<file path="config.mk">
export PLATFORM = ihp-sg13g2
export DESIGN_NAME = bram_frame_reader
export DESIGN_NICKNAME = d
export VERILOG_FILES = /design/src/rtl/bram_reader_pkg.sv /design/src/rtl/stream_fifo2.sv /design/src/rtl/bram_frame_reader.sv
export SDC_FILE = /design/constraint.sdc
export NUM_CORES = 1
export LEC_CHECK = 0
export ABC_AREA = 1
export BUFFER_PORTS_ARGS = -buffer_cell sg13g2_buf_2
export CAP_MARGIN = 20
export CORE_MARGIN = 22
export CORE_UTILIZATION = 55
export CTS_BUF_LIST = sg13g2_buf_4 sg13g2_buf_8 sg13g2_buf_16
export CTS_CLUSTER_SIZE = 8
export DETAILED_ROUTE_END_ITERATION = 16
export PLACE_DENSITY = 0.79
export RECOVER_POWER = 25
export SYNTH_ARGS = -nofsm -noshare
export SYNTH_HDL_FRONTEND = slang
export SYNTH_SLANG_ARGS = --single-unit
</file>
<file path="constraint.sdc">
create_clock -name clk -period 1.37 [get_ports clk]
set_clock_uncertainty 0.05 [all_clocks]
set_input_delay 0.137 -clock clk [delete_from_list [all_inputs] [get_ports clk]]
set_output_delay 0.137 -clock clk [all_outputs]
set_load 0.02 [all_outputs]
</file>
<file path="src/rtl/bram_reader_pkg.sv">
// Shared types for the bram frame reader: FSM state encoding
// and the depth of the output skid buffer.
package bram_reader_pkg;

  typedef enum logic [1:0] {
    IDLE  = 2'd0,
    RUN   = 2'd1,
    DRAIN = 2'd2
  } state_t;

  localparam int BUF_DEPTH = 2;

endpackage

</file>
<file path="src/rtl/stream_fifo2.sv">
// Two-entry FIFO of {last, data} words for the frame reader.
// Ports: clk, reset (async high), push/push_data, pop, flush,
// head (oldest entry), count (0..2).
module stream_fifo2
  import bram_reader_pkg::*;
#(
  parameter int WIDTH = 9
) (
  input  logic             clk,
  input  logic             reset,
  input  logic             push,
  input  logic [WIDTH-1:0] push_data,
  input  logic             pop,
  input  logic             flush,
  output logic [WIDTH-1:0] head,
  output logic [1:0]       count
);

  logic [WIDTH-1:0] mem_q [BUF_DEPTH];
  logic             wr_q;
  logic             rd_q;
  logic [1:0]       cnt_q;

  always_ff @(posedge clk or posedge reset) begin
    if (reset) begin
      for (int i = 0; i < BUF_DEPTH; i++) begin
        mem_q[i] <= '0;
      end
      wr_q  <= 1'b0;
      rd_q  <= 1'b0;
      cnt_q <= '0;
    end else if (flush) begin
      wr_q  <= 1'b0;
      rd_q  <= 1'b0;
      cnt_q <= '0;
    end else begin
      if (push) begin
        mem_q[wr_q] <= push_data;
        wr_q        <= ~wr_q;
      end
      if (pop) begin
        rd_q <= ~rd_q;
      end
      cnt_q <= cnt_q + 2'(push) - 2'(pop);
    end
  end

  assign head  = mem_q[rd_q];
  assign count = cnt_q;

endmodule

</file>
<file path="src/rtl/bram_frame_reader.sv">
// Scans a 1-cycle-latency bram 0..DEPTH-1 onto a valid/ready
// stream with a last marker, buffering up to two words.
// Ports: clk, reset (async high), start, stop, busy, done,
// mem_read_addr/enable/data (bram), m_data/valid/ready/last.
// Define BRAM_FRAME_READER_LOOP_EN for continuous frames.
module bram_frame_reader
  import bram_reader_pkg::*;
#(
  parameter int DATA_WIDTH = 8,
  parameter int DEPTH      = 200,
  parameter int ADDR_WIDTH = 8
) (
  input  logic                  clk,
  input  logic                  reset,
  input  logic                  start,
  input  logic                  stop,
  output logic                  busy,
  output logic                  done,
  output logic [ADDR_WIDTH-1:0] mem_read_addr,
  output logic                  mem_read_enable,
  input  logic [DATA_WIDTH-1:0] mem_read_data,
  output logic [DATA_WIDTH-1:0] m_data,
  output logic                  m_valid,
  input  logic                  m_ready,
  output logic                  m_last
);

  localparam logic [ADDR_WIDTH-1:0] LAST_ADDR =
    ADDR_WIDTH'(DEPTH - 1);

  state_t                state_q;
  state_t                state_d;
  logic [ADDR_WIDTH-1:0] cnt_q;
  logic [ADDR_WIDTH-1:0] cnt_d;
  logic [ADDR_WIDTH-1:0] addr_q;
  logic                  infl_q;
  logic                  infl_last_q;
  logic                  issue;
  logic                  flush;
  logic                  pop;
  logic                  push;
  logic [1:0]            count;
  logic [2:0]            occ;
  logic [DATA_WIDTH:0]   head;
  logic                  head_last;

  assign pop       = m_valid & m_ready;
  assign push      = infl_q & ~flush;
  assign head_last = head[DATA_WIDTH];

  // Occupancy the buffer would reach if nothing new were issued;
  // an issue is allowed only while it leaves room for the word.
  assign occ = 3'(count) + 3'(infl_q) - 3'(pop);

  always_comb begin
    state_d = state_q;
    cnt_d   = cnt_q;
    issue   = 1'b0;
    flush   = 1'b0;
    done    = 1'b0;
    unique case (state_q)
      IDLE: begin
        if (start) begin
          state_d = RUN;
          cnt_d   = '0;
        end
      end
      RUN: begin
        if (stop) begin
          flush   = 1'b1;
          state_d = IDLE;
        end else if (occ < 3'(BUF_DEPTH)) begin
          issue = 1'b1;
          if (cnt_q == LAST_ADDR) begin
`ifdef BRAM_FRAME_READER_LOOP_EN
            cnt_d = '0;
`else
            state_d = DRAIN;
`endif
          end else begin
            cnt_d = cnt_q + 1'b1;
          end
        end
      end
      DRAIN: begin
        if (stop) begin
          flush   = 1'b1;
          state_d = IDLE;
        end else if (pop && head_last) begin
          done    = 1'b1;
          state_d = IDLE;
        end
      end
      default: state_d = IDLE;
    endcase
  end

  always_ff @(posedge clk or posedge reset) begin
    if (reset) begin
      state_q     <= IDLE;
      cnt_q       <= '0;
      addr_q      <= '0;
      infl_q      <= 1'b0;
      infl_last_q <= 1'b0;
    end else begin
      state_q     <= state_d;
      cnt_q       <= cnt_d;
      infl_q      <= issue;
      infl_last_q <= issue && (cnt_q == LAST_ADDR);
      if (issue) begin
        addr_q <= cnt_q;
      end
    end
  end

  stream_fifo2 #(
    .WIDTH(DATA_WIDTH + 1)
  ) u_fifo (
    .clk      (clk),
    .reset    (reset),
    .push     (push),
    .push_data({infl_last_q, mem_read_data}),
    .pop      (pop),
    .flush    (flush),
    .head     (head),
    .count    (count)
  );

  assign busy            = (state_q != IDLE);
  assign mem_read_enable = issue;
  assign mem_read_addr   = issue ? cnt_q : addr_q;
  assign m_valid         = (count != 2'd0);
  assign m_data          = m_valid ? head[DATA_WIDTH-1:0] : '0;
  assign m_last          = m_valid & head_last;

endmodule
</file>
==> run summary, run 1 <==
flops & latches, synth -> 42
Yosys cell types -> 22
First DRT Iteration DRCs -> 80
register area share after synthesis -> 56.59%
H-tree levels -> 3
row cnt -> 21
Vias -> 1,841
start point of the worst hold path -> mem_read_data[5]
post-synth top area share -> 56.59%
Final period util -> 106.3%
clock buffer depth -> 2
Final HPWL DP -> 4.783 mm
Fmax -> 0.6864 GHz
Max-Cap Viols -> 0
pwr/cell area -> 803.4 nW/um^2
synthesized netlist cell count -> 234
Int Power -> 2729 uW
WL final -> 6.966 mm
# diodes -> 0
Buffers on Ports -> 33
Buf+Inv Stages, Crit Path -> 4
Clock Latency Late Sink -> 0.23 ns
simple-gate share of the synthesized area -> 22.65%
# clock sinks -> 42
Final TNS setup -> -0.4145 ns
LEAKAGE -> 0.1454 uW
final worst slack -> -0.08686 ns
compound-gate portion of the synthesized area -> 11.48%
Post-layout nets -> 336
Worst Hold Path EP -> u_fifo.mem_q[5]$_DFFE_PP0P_
CP Launch Type -> register
crit-path cells -> inv_1, nor2_2, inv_1, nor2_2, nand2_2, buf_8, o21ai_1, buf_2
Hold Vio Cnt, Final -> 0
Die X -> 125.3 um
Slowest-stage cell, CP -> dfrbpq_1
Max Slew Vio Count -> 0
CTS Hold Bufs -> 0
drt wl/cell -> 21.30 um
first-pass GRT wire length -> 11.07 mm
Slew Limit Headroom -> 90.58%
reg-to-reg slack, setup -> 0 ns
Syn Nets -> 247
Die Y -> 125.3 um
ANT nets after route -> 0
IO Count -> 34
CTS Buf Count -> 9
die area -> 15,700 um^2
unrepaired setup endpoints after global routing -> true
critical path class -> register to output pin
synth top area cells -> dfrbpq_1 57%, nand2_1 9.4%, o21ai_1 8.5%
CTS tree -> built
Fill cells -> 307
max-fanout violation count -> 0
RD Place Congestion -> 0.5272
critical path arrival -> 1.27 ns
DRC viols -> 0
largest net degree at the start of global routing -> 9
Reg clk slew, reported paths -> 0.04 ns
outcome -> finished, violations left
xor-xnor portion of the synthesized cell area -> 0%
failing checks -> negative setup slack
Initial Util -> 56.47%
gr ovfl total -> 0
Clock Power Share -> 14.7%
Max VDD drop -> 5.776 mV
Mapped Area -> 3636 um^2
Combinational Power Share -> 23.8%
cell taking the most area after synthesis -> dfrbpq_1
Worst Path Required -> 1.18 ns
Sw Ratio -> 24.71%
number of global-route vias before repair -> 1,862
Worst R2R End -> u_fifo.count[1]$_DFF_PP0_
mux cell area share after synthesis -> 1.547%
ys flop type -> dfrbpq_1
pre-CTS WS -> 0.09756 ns
initial antenna violation count -> 0
worst-path maximum fanout -> 6
area grow syn2layout -> 24.10%
Commonest cells post-synth -> 47 x nand2_1, 42 x dfrbpq_1, 34 x inv_1, 34 x o21ai_1, 14 x nand3_1
register share of total power -> 61.4%
r2r worst-path depth -> 14
Synth warnings -> 1
Hold WC Path Type -> input pin to register
CTS Root Cell -> buf_4
num tapcells -> 0
Setup crit end kind -> output pin
Worst path max stage delay -> 0.20 ns
share of cells above drive strength 1 -> 20.49%
DR pass1 iterations -> 4
CORE AREA -> 6439 um^2
hold path depth -> 3
worst setup path start -> state_q[0]$_DFFE_PP0P_
Tmin final -> 1.457 ns
Slew @ Worst Pin -> 0.2362 ns
Net Switching -> 895.9 uW
Critical R2R Launch -> u_fifo.count[0]$_DFF_PP0_
cell with the most instances after synthesis -> nand2_1
syn_area_per_cell -> 15.54 um^2
GRT Util Overall -> 6.379%
Via density -> 5.630
largest family of logic cells by synthesized area -> simple AND/OR/NAND/NOR gates
crit-path leading delay family -> buffers and inverters
final setup violating endpoints -> 8
power groups by stage:
stage / combinational, uW / sequential [uW] / clock [uW]
2_1_floorplan: 505 / 2200 / 0
3_3_place_gp: 719 / 2230 / 0
3_5_place_dp: 736 / 2240 / 0
4_1_cts: 825 / 2220 / 544
5_1_grt: 960 / 2250 / 591
6_report: 864 / 2230 / 533
tightest hold or removal path: stages:
cell and delay, ns:
buf_2 0.06, inv_1 0.04, o21ai_1 0.06
what timing repair did:
action,in CTS,in global routing
setup buffers,27,7
gates cloned,0,0
setup endpoints to repair,9,33
gates resized for setup,8,14
pin swaps,6,8
placed cells by master, fill, tap and decap left out, drive strengths merged:
master	n
buf	96
nand2	49
dfrbpq	42
inv	41
o21ai	34
nand3	14
a21oi	12
nor2	12
nor3	10
nand3b	3
nor2b	3
mux2	3
nand4	2
nor4	2
nand2b	2
and3	2
final cells by class:
class / count / area (um^2) / share of cell area (%)
Sequential cell: 42 / 2061 / 45.68
Inverter: 35 / 194.1 / 4.302
Clock buffer: 9 / 130.6 / 2.895
Timing Repair Buffer: 87 / 767.5 / 17.01
Multi-Input combinational cell: 148 / 1326 / 29.39
Clock inverter: 6 / 32.66 / 0.7238
flip-flops by register name (all words and copies together), names as in the netlist:
signal,flops
state_q,2
infl_last_q,1
u_fifo.mem_q,18
infl_q,1
u_fifo.rd_q,1
u_fifo.count,2
addr_q,8
u_fifo.wr_q,1
cnt_q,8
through the flow:
step | area (um^2) | util, % | std cells | hold slack (ns) | total power, uW
after floorplan | 3636 | - | 234 | 0.2112 | 2708
after global placement | 4035 | 62.67 | 282 | 0.2285 | 2953
after detailed placement | 4035 | 62.67 | 282 | 0.2317 | 2976
after CTS | 4443 | 69.01 | 324 | 0.03862 | 3587
after global routing | 4512 | 70.08 | 327 | 0.03902 | 3797
final | 4512 | 70.08 | 327 | 0.04788 | 3625
per-layer routing:
| layer | wire length, um | GRT usage (%) | vias up |
|---|---|---|---|
| Metal5 | 0 | 0 | - |
| Metal4 | 126 | 0 | 0 |
| Metal3 | 2897 | 9.560 | 31 |
| Metal2 | 3942 | 16.88 | 832 |
| Metal1 | - | - | 978 |
cells by family after synthesis:
logic type	after synthesis
AO/OA/AOI/OAI	46
buffers and inverters	44
flip-flops	42
multiplexers	3
AND/OR/NAND/NOR	99
worst max-delay path by stage:
stage / end / cells past startpoint
3_5_place_dp: mem_read_addr[5] / 8
6_report: mem_read_addr[3] / 8
5_1_grt: mem_read_addr[3] / 8
4_1_cts: mem_read_addr[5] / 7
3_3_place_gp: mem_read_addr[5] / 8
2_1_floorplan: addr_q[3]$_DFF_PP0_ / 7
Power figures use the tool's default switching activity.
==> run 2, diff against run 1 <==
Clock period 1.37 ns to 1.7 ns, I/O delays scaled along.
==> run 2 against run 1 <==
Net effect:
- the flow now finishes without violations
- worst hold slack improved by 0.039 ns
- first-iteration DRC count rose by 5.0%
- critical path depth did not move
- utilization fell by 5.1 points
- final cell count fell by 9.8%
- sequential power fell by 20%
- register-to-register slack improved by 0.34 ns
- clock-buffer cell count did not move
- total power fell by 23%
- non-clock buffer count fell by 32
- final area fell by 7.3%
- sequential share of layout area rose by 3.5 points
- critical path type unchanged
==> run summary, run 2 (synthesis gave the netlist of run 1 again) <==
max-fanout violation count -> 0
Worst path max stage delay -> 0.20 ns
Hold Slack -> 0.08648 ns
final setup violating endpoints -> 0
Slew @ Worst Pin -> 0.3185 ns
Fmax -> 0.6451 GHz
outcome -> finished, final reports clean
Via density -> 5.631
Die Y -> 125.3 um
GRT Util Overall -> 5.734%
CTS Root Cell -> buf_4
CTS Hold Bufs -> 0
number of global-route vias before repair -> 1,656
Setup crit end kind -> output pin
Int Power -> 2126 uW
crit-path cells -> nand3b_1, a21oi_1, nor2b_2, nand2_2, buf_1, nand2_1, o21ai_1, buf_2
Clock Latency Late Sink -> 0.22 ns
final non-filler cell total -> 295
crit-path leading delay family -> simple AND/OR/NAND/NOR gates
most frequent cells in the layout -> 47 x nand2_1, 42 x dfrbpq_1, 39 x inv_1
clock buffer depth -> 2
Max Slew Vio Count -> 0
# diodes -> 0
DR pass1 iterations -> 4
Vias -> 1,661
drt wl/cell -> 20.88 um
Max-Cap Viols -> 0
die area -> 15,700 um^2
DRC viols -> 0
Hold WC Path Type -> input pin to register
share of cells above drive strength 1 -> 17.63%
Worst Path Required -> 1.48 ns
critical path class -> register to output pin
first-pass GRT wire length -> 9.993 mm
IO Count -> 34
initial antenna violation count -> 0
largest net degree at the start of global routing -> 9
Metal2 WL -> 3.431 mm
Die X -> 125.3 um
RD Place Congestion -> 0.5226
num tapcells -> 0
CTS Buf Count -> 9
row cnt -> 21
top flop regs -> u_fifo.mem_q: 18 flops, addr_q: 8 flops, cnt_q: 8 flops
Slowest-stage cell, CP -> dfrbpq_1
CTS tree -> built
Clock Power Share -> 15.2%
H-tree levels -> 3
Net Switching -> 680.8 uW
Combinational Power Share -> 21.0%
critical path arrival -> 1.33 ns
register share of total power -> 63.8%
worst-path maximum fanout -> 6
First DRT Iteration DRCs -> 84
Hold Vio Cnt, Final -> 0
number of flip-flops under the largest register name -> 18
area grow syn2layout -> 15.02%
Reg clk slew, reported paths -> 0.05 ns
Max VDD drop -> 5.434 mV
Power, Total -> 2807 uW
# clock sinks -> 42
Final period util -> 91.19%
ANT nets after route -> 0
CP Launch Type -> register
Metal3 Wirelength -> 2.651 mm
Initial Util -> 56.47%
LEAKAGE -> 0.1562 uW
Final HPWL DP -> 4.945 mm
WL final -> 6.160 mm
Buffers on Ports -> 33
gr ovfl total -> 0
CORE AREA -> 6439 um^2
pwr/cell area -> 671.1 nW/um^2
Reg with most FFs -> u_fifo.mem_q
Sw Ratio -> 24.26%
commonest non-fill, non-tap cell in the layout -> nand2_1
dpl cells -> 279
DR WL Metal4 -> 63 um
Buf+Inv Stages, Crit Path -> 2
Post-layout nets -> 304
Tmin final -> 1.550 ns
Slew Limit Headroom -> 87.30%
fin util -> 64.95%
[run 2: cell types whose count changed in the layout (fill, tap and decap cells not counted)]
cell      previous run  this run
a21oi_1             10        12
a21oi_2              2         0
buf_1               44        20
buf_2               39        35
buf_8                4         0
dfrbpq_1            40        42
dfrbpq_2             2         0
nand2_1             45        47
nand2_2              4         2
nor2_1               9        10
nor2_2               3         2
[run 2: worst paths after layout]
check | startpoint | slack, ns | to | cells after the start
min in group asynchronous | reset | 0.20 | u_fifo.mem_q[6]$_DFFE_PP0P_ | 2
worst min-delay path | mem_read_data[6] | 0.09 | u_fifo.mem_q[15]$_DFFE_PP0P_ | 3
max in group asynchronous | reset | 0.86 | cnt_q[4]$_DFFE_PP0P_ | 4
worst max register to register | state_q[0]$_DFFE_PP0P_ | 0.34 | u_fifo.mem_q[1]$_DFFE_PP0P_ | 7
worst min register to register | u_fifo.mem_q[4]$_DFFE_PP0P_ | 0.25 | u_fifo.mem_q[4]$_DFFE_PP0P_ | 2
worst max-delay path | u_fifo.count[0]$_DFF_PP0_ | 0.15 | mem_read_addr[5] | 8
[run 2: per-stage QoR]
stage,setup TNS (ns),area [um^2],worst slack (ns)
after floorplan,0,3636,0.4640
after global routing,-0.002652,4182,-0.002652
after detailed placement,0,4012,0.3178
final,0,4182,0.1497
after global placement,0,4012,0.4033
after CTS,0,4175,0.07816
[run 2: layout make-up]
class | count | area [um^2]
multi-input cells | 148 | 1305
flip-flops and latches | 42 | 2058
repair buffers | 55 | 462.7
fillers | 360 | 2257
clock inverters | 6 | 32.66
clock buffers | 9 | 130.6
inverters | 35 | 194.1
[run 2: worst register-to-register path, stage delays in order, from the launching register on]
cell and delay (ns):
dfrbpq_1 0.19, inv_1 0.07, nor2_2 0.07, o21ai_1 0.21, nand3_1 0.34, buf_1 0.20
nand2_1 0.07, o21ai_1 0.05
[run 2: power groups by stage]
stage,sequential [uW],clock (uW),combinational [uW]
after floorplan,1780,0,407
after global placement,1800,0,573
after detailed placement,1810,0,592
after CTS,1790,434,594
after global routing,1810,472,666
final,1790,427,589
[run 2: metal layers]
layer	vias to the layer above	track usage [%]	share of wire [%]
Metal4	3	0	1.0
Metal1	915	-	-
Metal3	19	8.949	43
Metal2	724	14.70	56
Metal5	-	0	0.23
[run 2: what timing repair did]
item	4_1_cts	5_1_grt
setup endpoints to repair	0	5
hold endpoints to repair	0	0
resized for setup	0	3
setup buffers	0	1
==> run 3, diff against run 2 <==
Settings changed: CORE_UTILIZATION 55 to 50, PLACE_DENSITY 0.79 to default, PLACE_DENSITY_LB_ADDON from default to 0.2.
==> run 3 against run 2 <==
Net effect:
- die area increased by 6.4%
- critical endpoint is now mem_read_addr[1]
- non-clock buffer count grew 3
- utilization down 5.5 points
- global-route usage is 0.40 points lower
- final area up 0.48%
- sequential power barely moved
- largest cell class unchanged
- maximum frequency shrank 0.60%
- wire length fell by 2.6%
- via count down 0.30%
- worst hold slack lost 0.00066 ns
==> run summary, run 3 (synthesis gave the netlist of run 1 again) <==
Worst path max stage delay -> 0.20 ns
num tapcells -> 0
First DRT Iteration DRCs -> 48
LEAKAGE -> 0.1961 uW
DRC viols -> 0
Critical R2R Launch -> cnt_q[2]$_DFFE_PP0P_
worst-path maximum fanout -> 8
number of global-route vias before repair -> 1,682
# diodes -> 0
WL final -> 6.000 mm
Net Switching -> 674.5 uW
Max Slew Vio Count -> 0
Clock Power Share -> 15.2%
die area -> 16,710 um^2
register share of total power -> 63.9%
gr ovfl total -> 0
CP Launch Type -> register
dpl cell area -> 4001 um^2
DR pass1 iterations -> 4
CTS Buf Count -> 9
critical path arrival -> 1.34 ns
RD Place Congestion -> 0.4739
Hold Vio Cnt, Final -> 0
start point of the worst hold path -> mem_read_data[7]
outcome -> finished, final reports clean
ANT nets after route -> 0
Slew Limit Headroom -> 89.06%
clock buffer depth -> 2
row cnt -> 22
Initial Util -> 51.46%
Tmin final -> 1.560 ns
Clock Latency Late Sink -> 0.22 ns
share of cells above drive strength 1 -> 17.11%
Slowest-stage cell, CP -> mux2_2
fin util -> 59.48%
Vias -> 1,656
Int Power -> 2126 uW
drt wl/cell -> 20.13 um
top flop regs -> u_fifo.mem_q: 18 flops, addr_q: 8 flops, cnt_q: 8 flops
GRT Util Overall -> 5.334%
# clock sinks -> 42
first-pass GRT wire length -> 9.784 mm
r2r worst-path depth -> 7
Slew @ Worst Pin -> 0.2742 ns
Die X -> 129.3 um
Via density -> 5.557
crit-path cells -> nand3b_1, a21oi_1, nor2b_2, nand2_2, buf_1, mux2_2, buf_2
critical path class -> register to output pin
most frequent cells in the layout -> 47 x nand2_1, 42 x dfrbpq_1, 39 x inv_1
Worst Path Required -> 1.48 ns
Combinational Power Share -> 20.9%
largest net degree at the start of global routing -> 9
CTS Root Cell -> buf_4
Max VDD drop -> 4.306 mV
final setup violating endpoints -> 0
Worst R2R End -> cnt_q[7]$_DFFE_PP0P_
CORE AREA -> 7065 um^2
Final period util -> 91.74%
area grow syn2layout -> 15.57%
reg-to-reg slack, setup -> 0.45 ns
Reg with most FFs -> u_fifo.mem_q
Die Y -> 129.3 um
H-tree levels -> 3
IO Count -> 34
max-fanout violation count -> 0
Final HPWL DP -> 4.637 mm
initial antenna violation count -> 0
Reg clk slew, reported paths -> 0.04 ns
unrepaired setup endpoints after global routing -> false
Max-Cap Viols -> 0
number of flip-flops under the largest register name -> 18
cell area after layout -> 4202 um^2
Buffers on Ports -> 33
Post-layout nets -> 307
Sw Ratio -> 24.08%
Fmax -> 0.6412 GHz
Worst Hold Path EP -> u_fifo.mem_q[7]$_DFFE_PP0P_
hold path depth -> 3
Final TNS setup -> 0 ns
Hold WC Path Type -> input pin to register
Setup crit end kind -> output pin
CTS tree -> built
commonest non-fill, non-tap cell in the layout -> nand2_1
pwr/cell area -> 666.6 nW/um^2
run 3: cell count changes in the layout (fill, tap and decap cells not counted):
cell and delta:
buf_1 +4, buf_2 -1
run 3: how the worst max path moves through the flow:
stage | start | to | slack (ns) | cells after the start
floorplan | state_q[0]$_DFFE_PP0P_ | addr_q[3]$_DFF_PP0_ | 0.46 | 7
global placement | m_ready | mem_read_addr[6] | 0.31 | 8
detailed placement | m_ready | mem_read_addr[6] | 0.29 | 8
CTS | state_q[0]$_DFFE_PP0P_ | mem_read_addr[3] | 0.02 | 8
global route | u_fifo.count[1]$_DFF_PP0_ | mem_read_addr[3] | 0.002 | 7
finish | u_fifo.count[0]$_DFF_PP0_ | mem_read_addr[1] | 0.14 | 7
run 3: metal layers:
layer	vias up	wire length (um)	track usage (%)
Metal1	920	-	-
Metal2	721	3414	14.35
Metal3	15	2478	7.819
Metal4	0	107	0
Metal5	-	0	0
run 3: critical path: cells and delay by family, from the launching register on:
family | cells | cell delay [ns]
buffers and inverters | 2 | 0.23
AOI/OAI and AO/OA | 1 | 0.17
muxes | 1 | 0.20
and+or+nand+nor | 3 | 0.32
DFF | 1 | 0.19
run 3: stage by stage:
stage	hold slack, ns	power [uW]	setup WS, ns	cells
finish	0.08582	2801	0.1403	298
CTS	0.07700	2816	0.01953	294
global route	0.06978	2958	0.001678	298
global placement	0.2281	2372	0.3096	279
floorplan	0.2179	2183	0.4640	234
detailed placement	0.2310	2392	0.2907	279
run 3: layout make-up:
| class | count | area, um^2 |
|---|---|---|
| fill | 395 | 2863 |
| inverter | 35 | 194.1 |
| clock inverter | 6 | 32.66 |
| timing repair buffer | 58 | 482.6 |
| multi-input combinational | 148 | 1305 |
| sequential | 42 | 2058 |
| clock buffer | 9 | 130.6 |
run 3: power by group through the flow:
stage,clock network (uW),logic [uW],registers [uW]
after CTS,439,587,1790
final,427,585,1790
after global placement,0,571,1800
after global routing,479,666,1810
after detailed placement,0,584,1810
after floorplan,0,407,1780
run 3: repair_timing:
action                     in CTS  in global routing
hold buffers                    0                  0
setup endpoints to repair       0                  8
resized for setup               0                  4
setup buffers                   0                  4
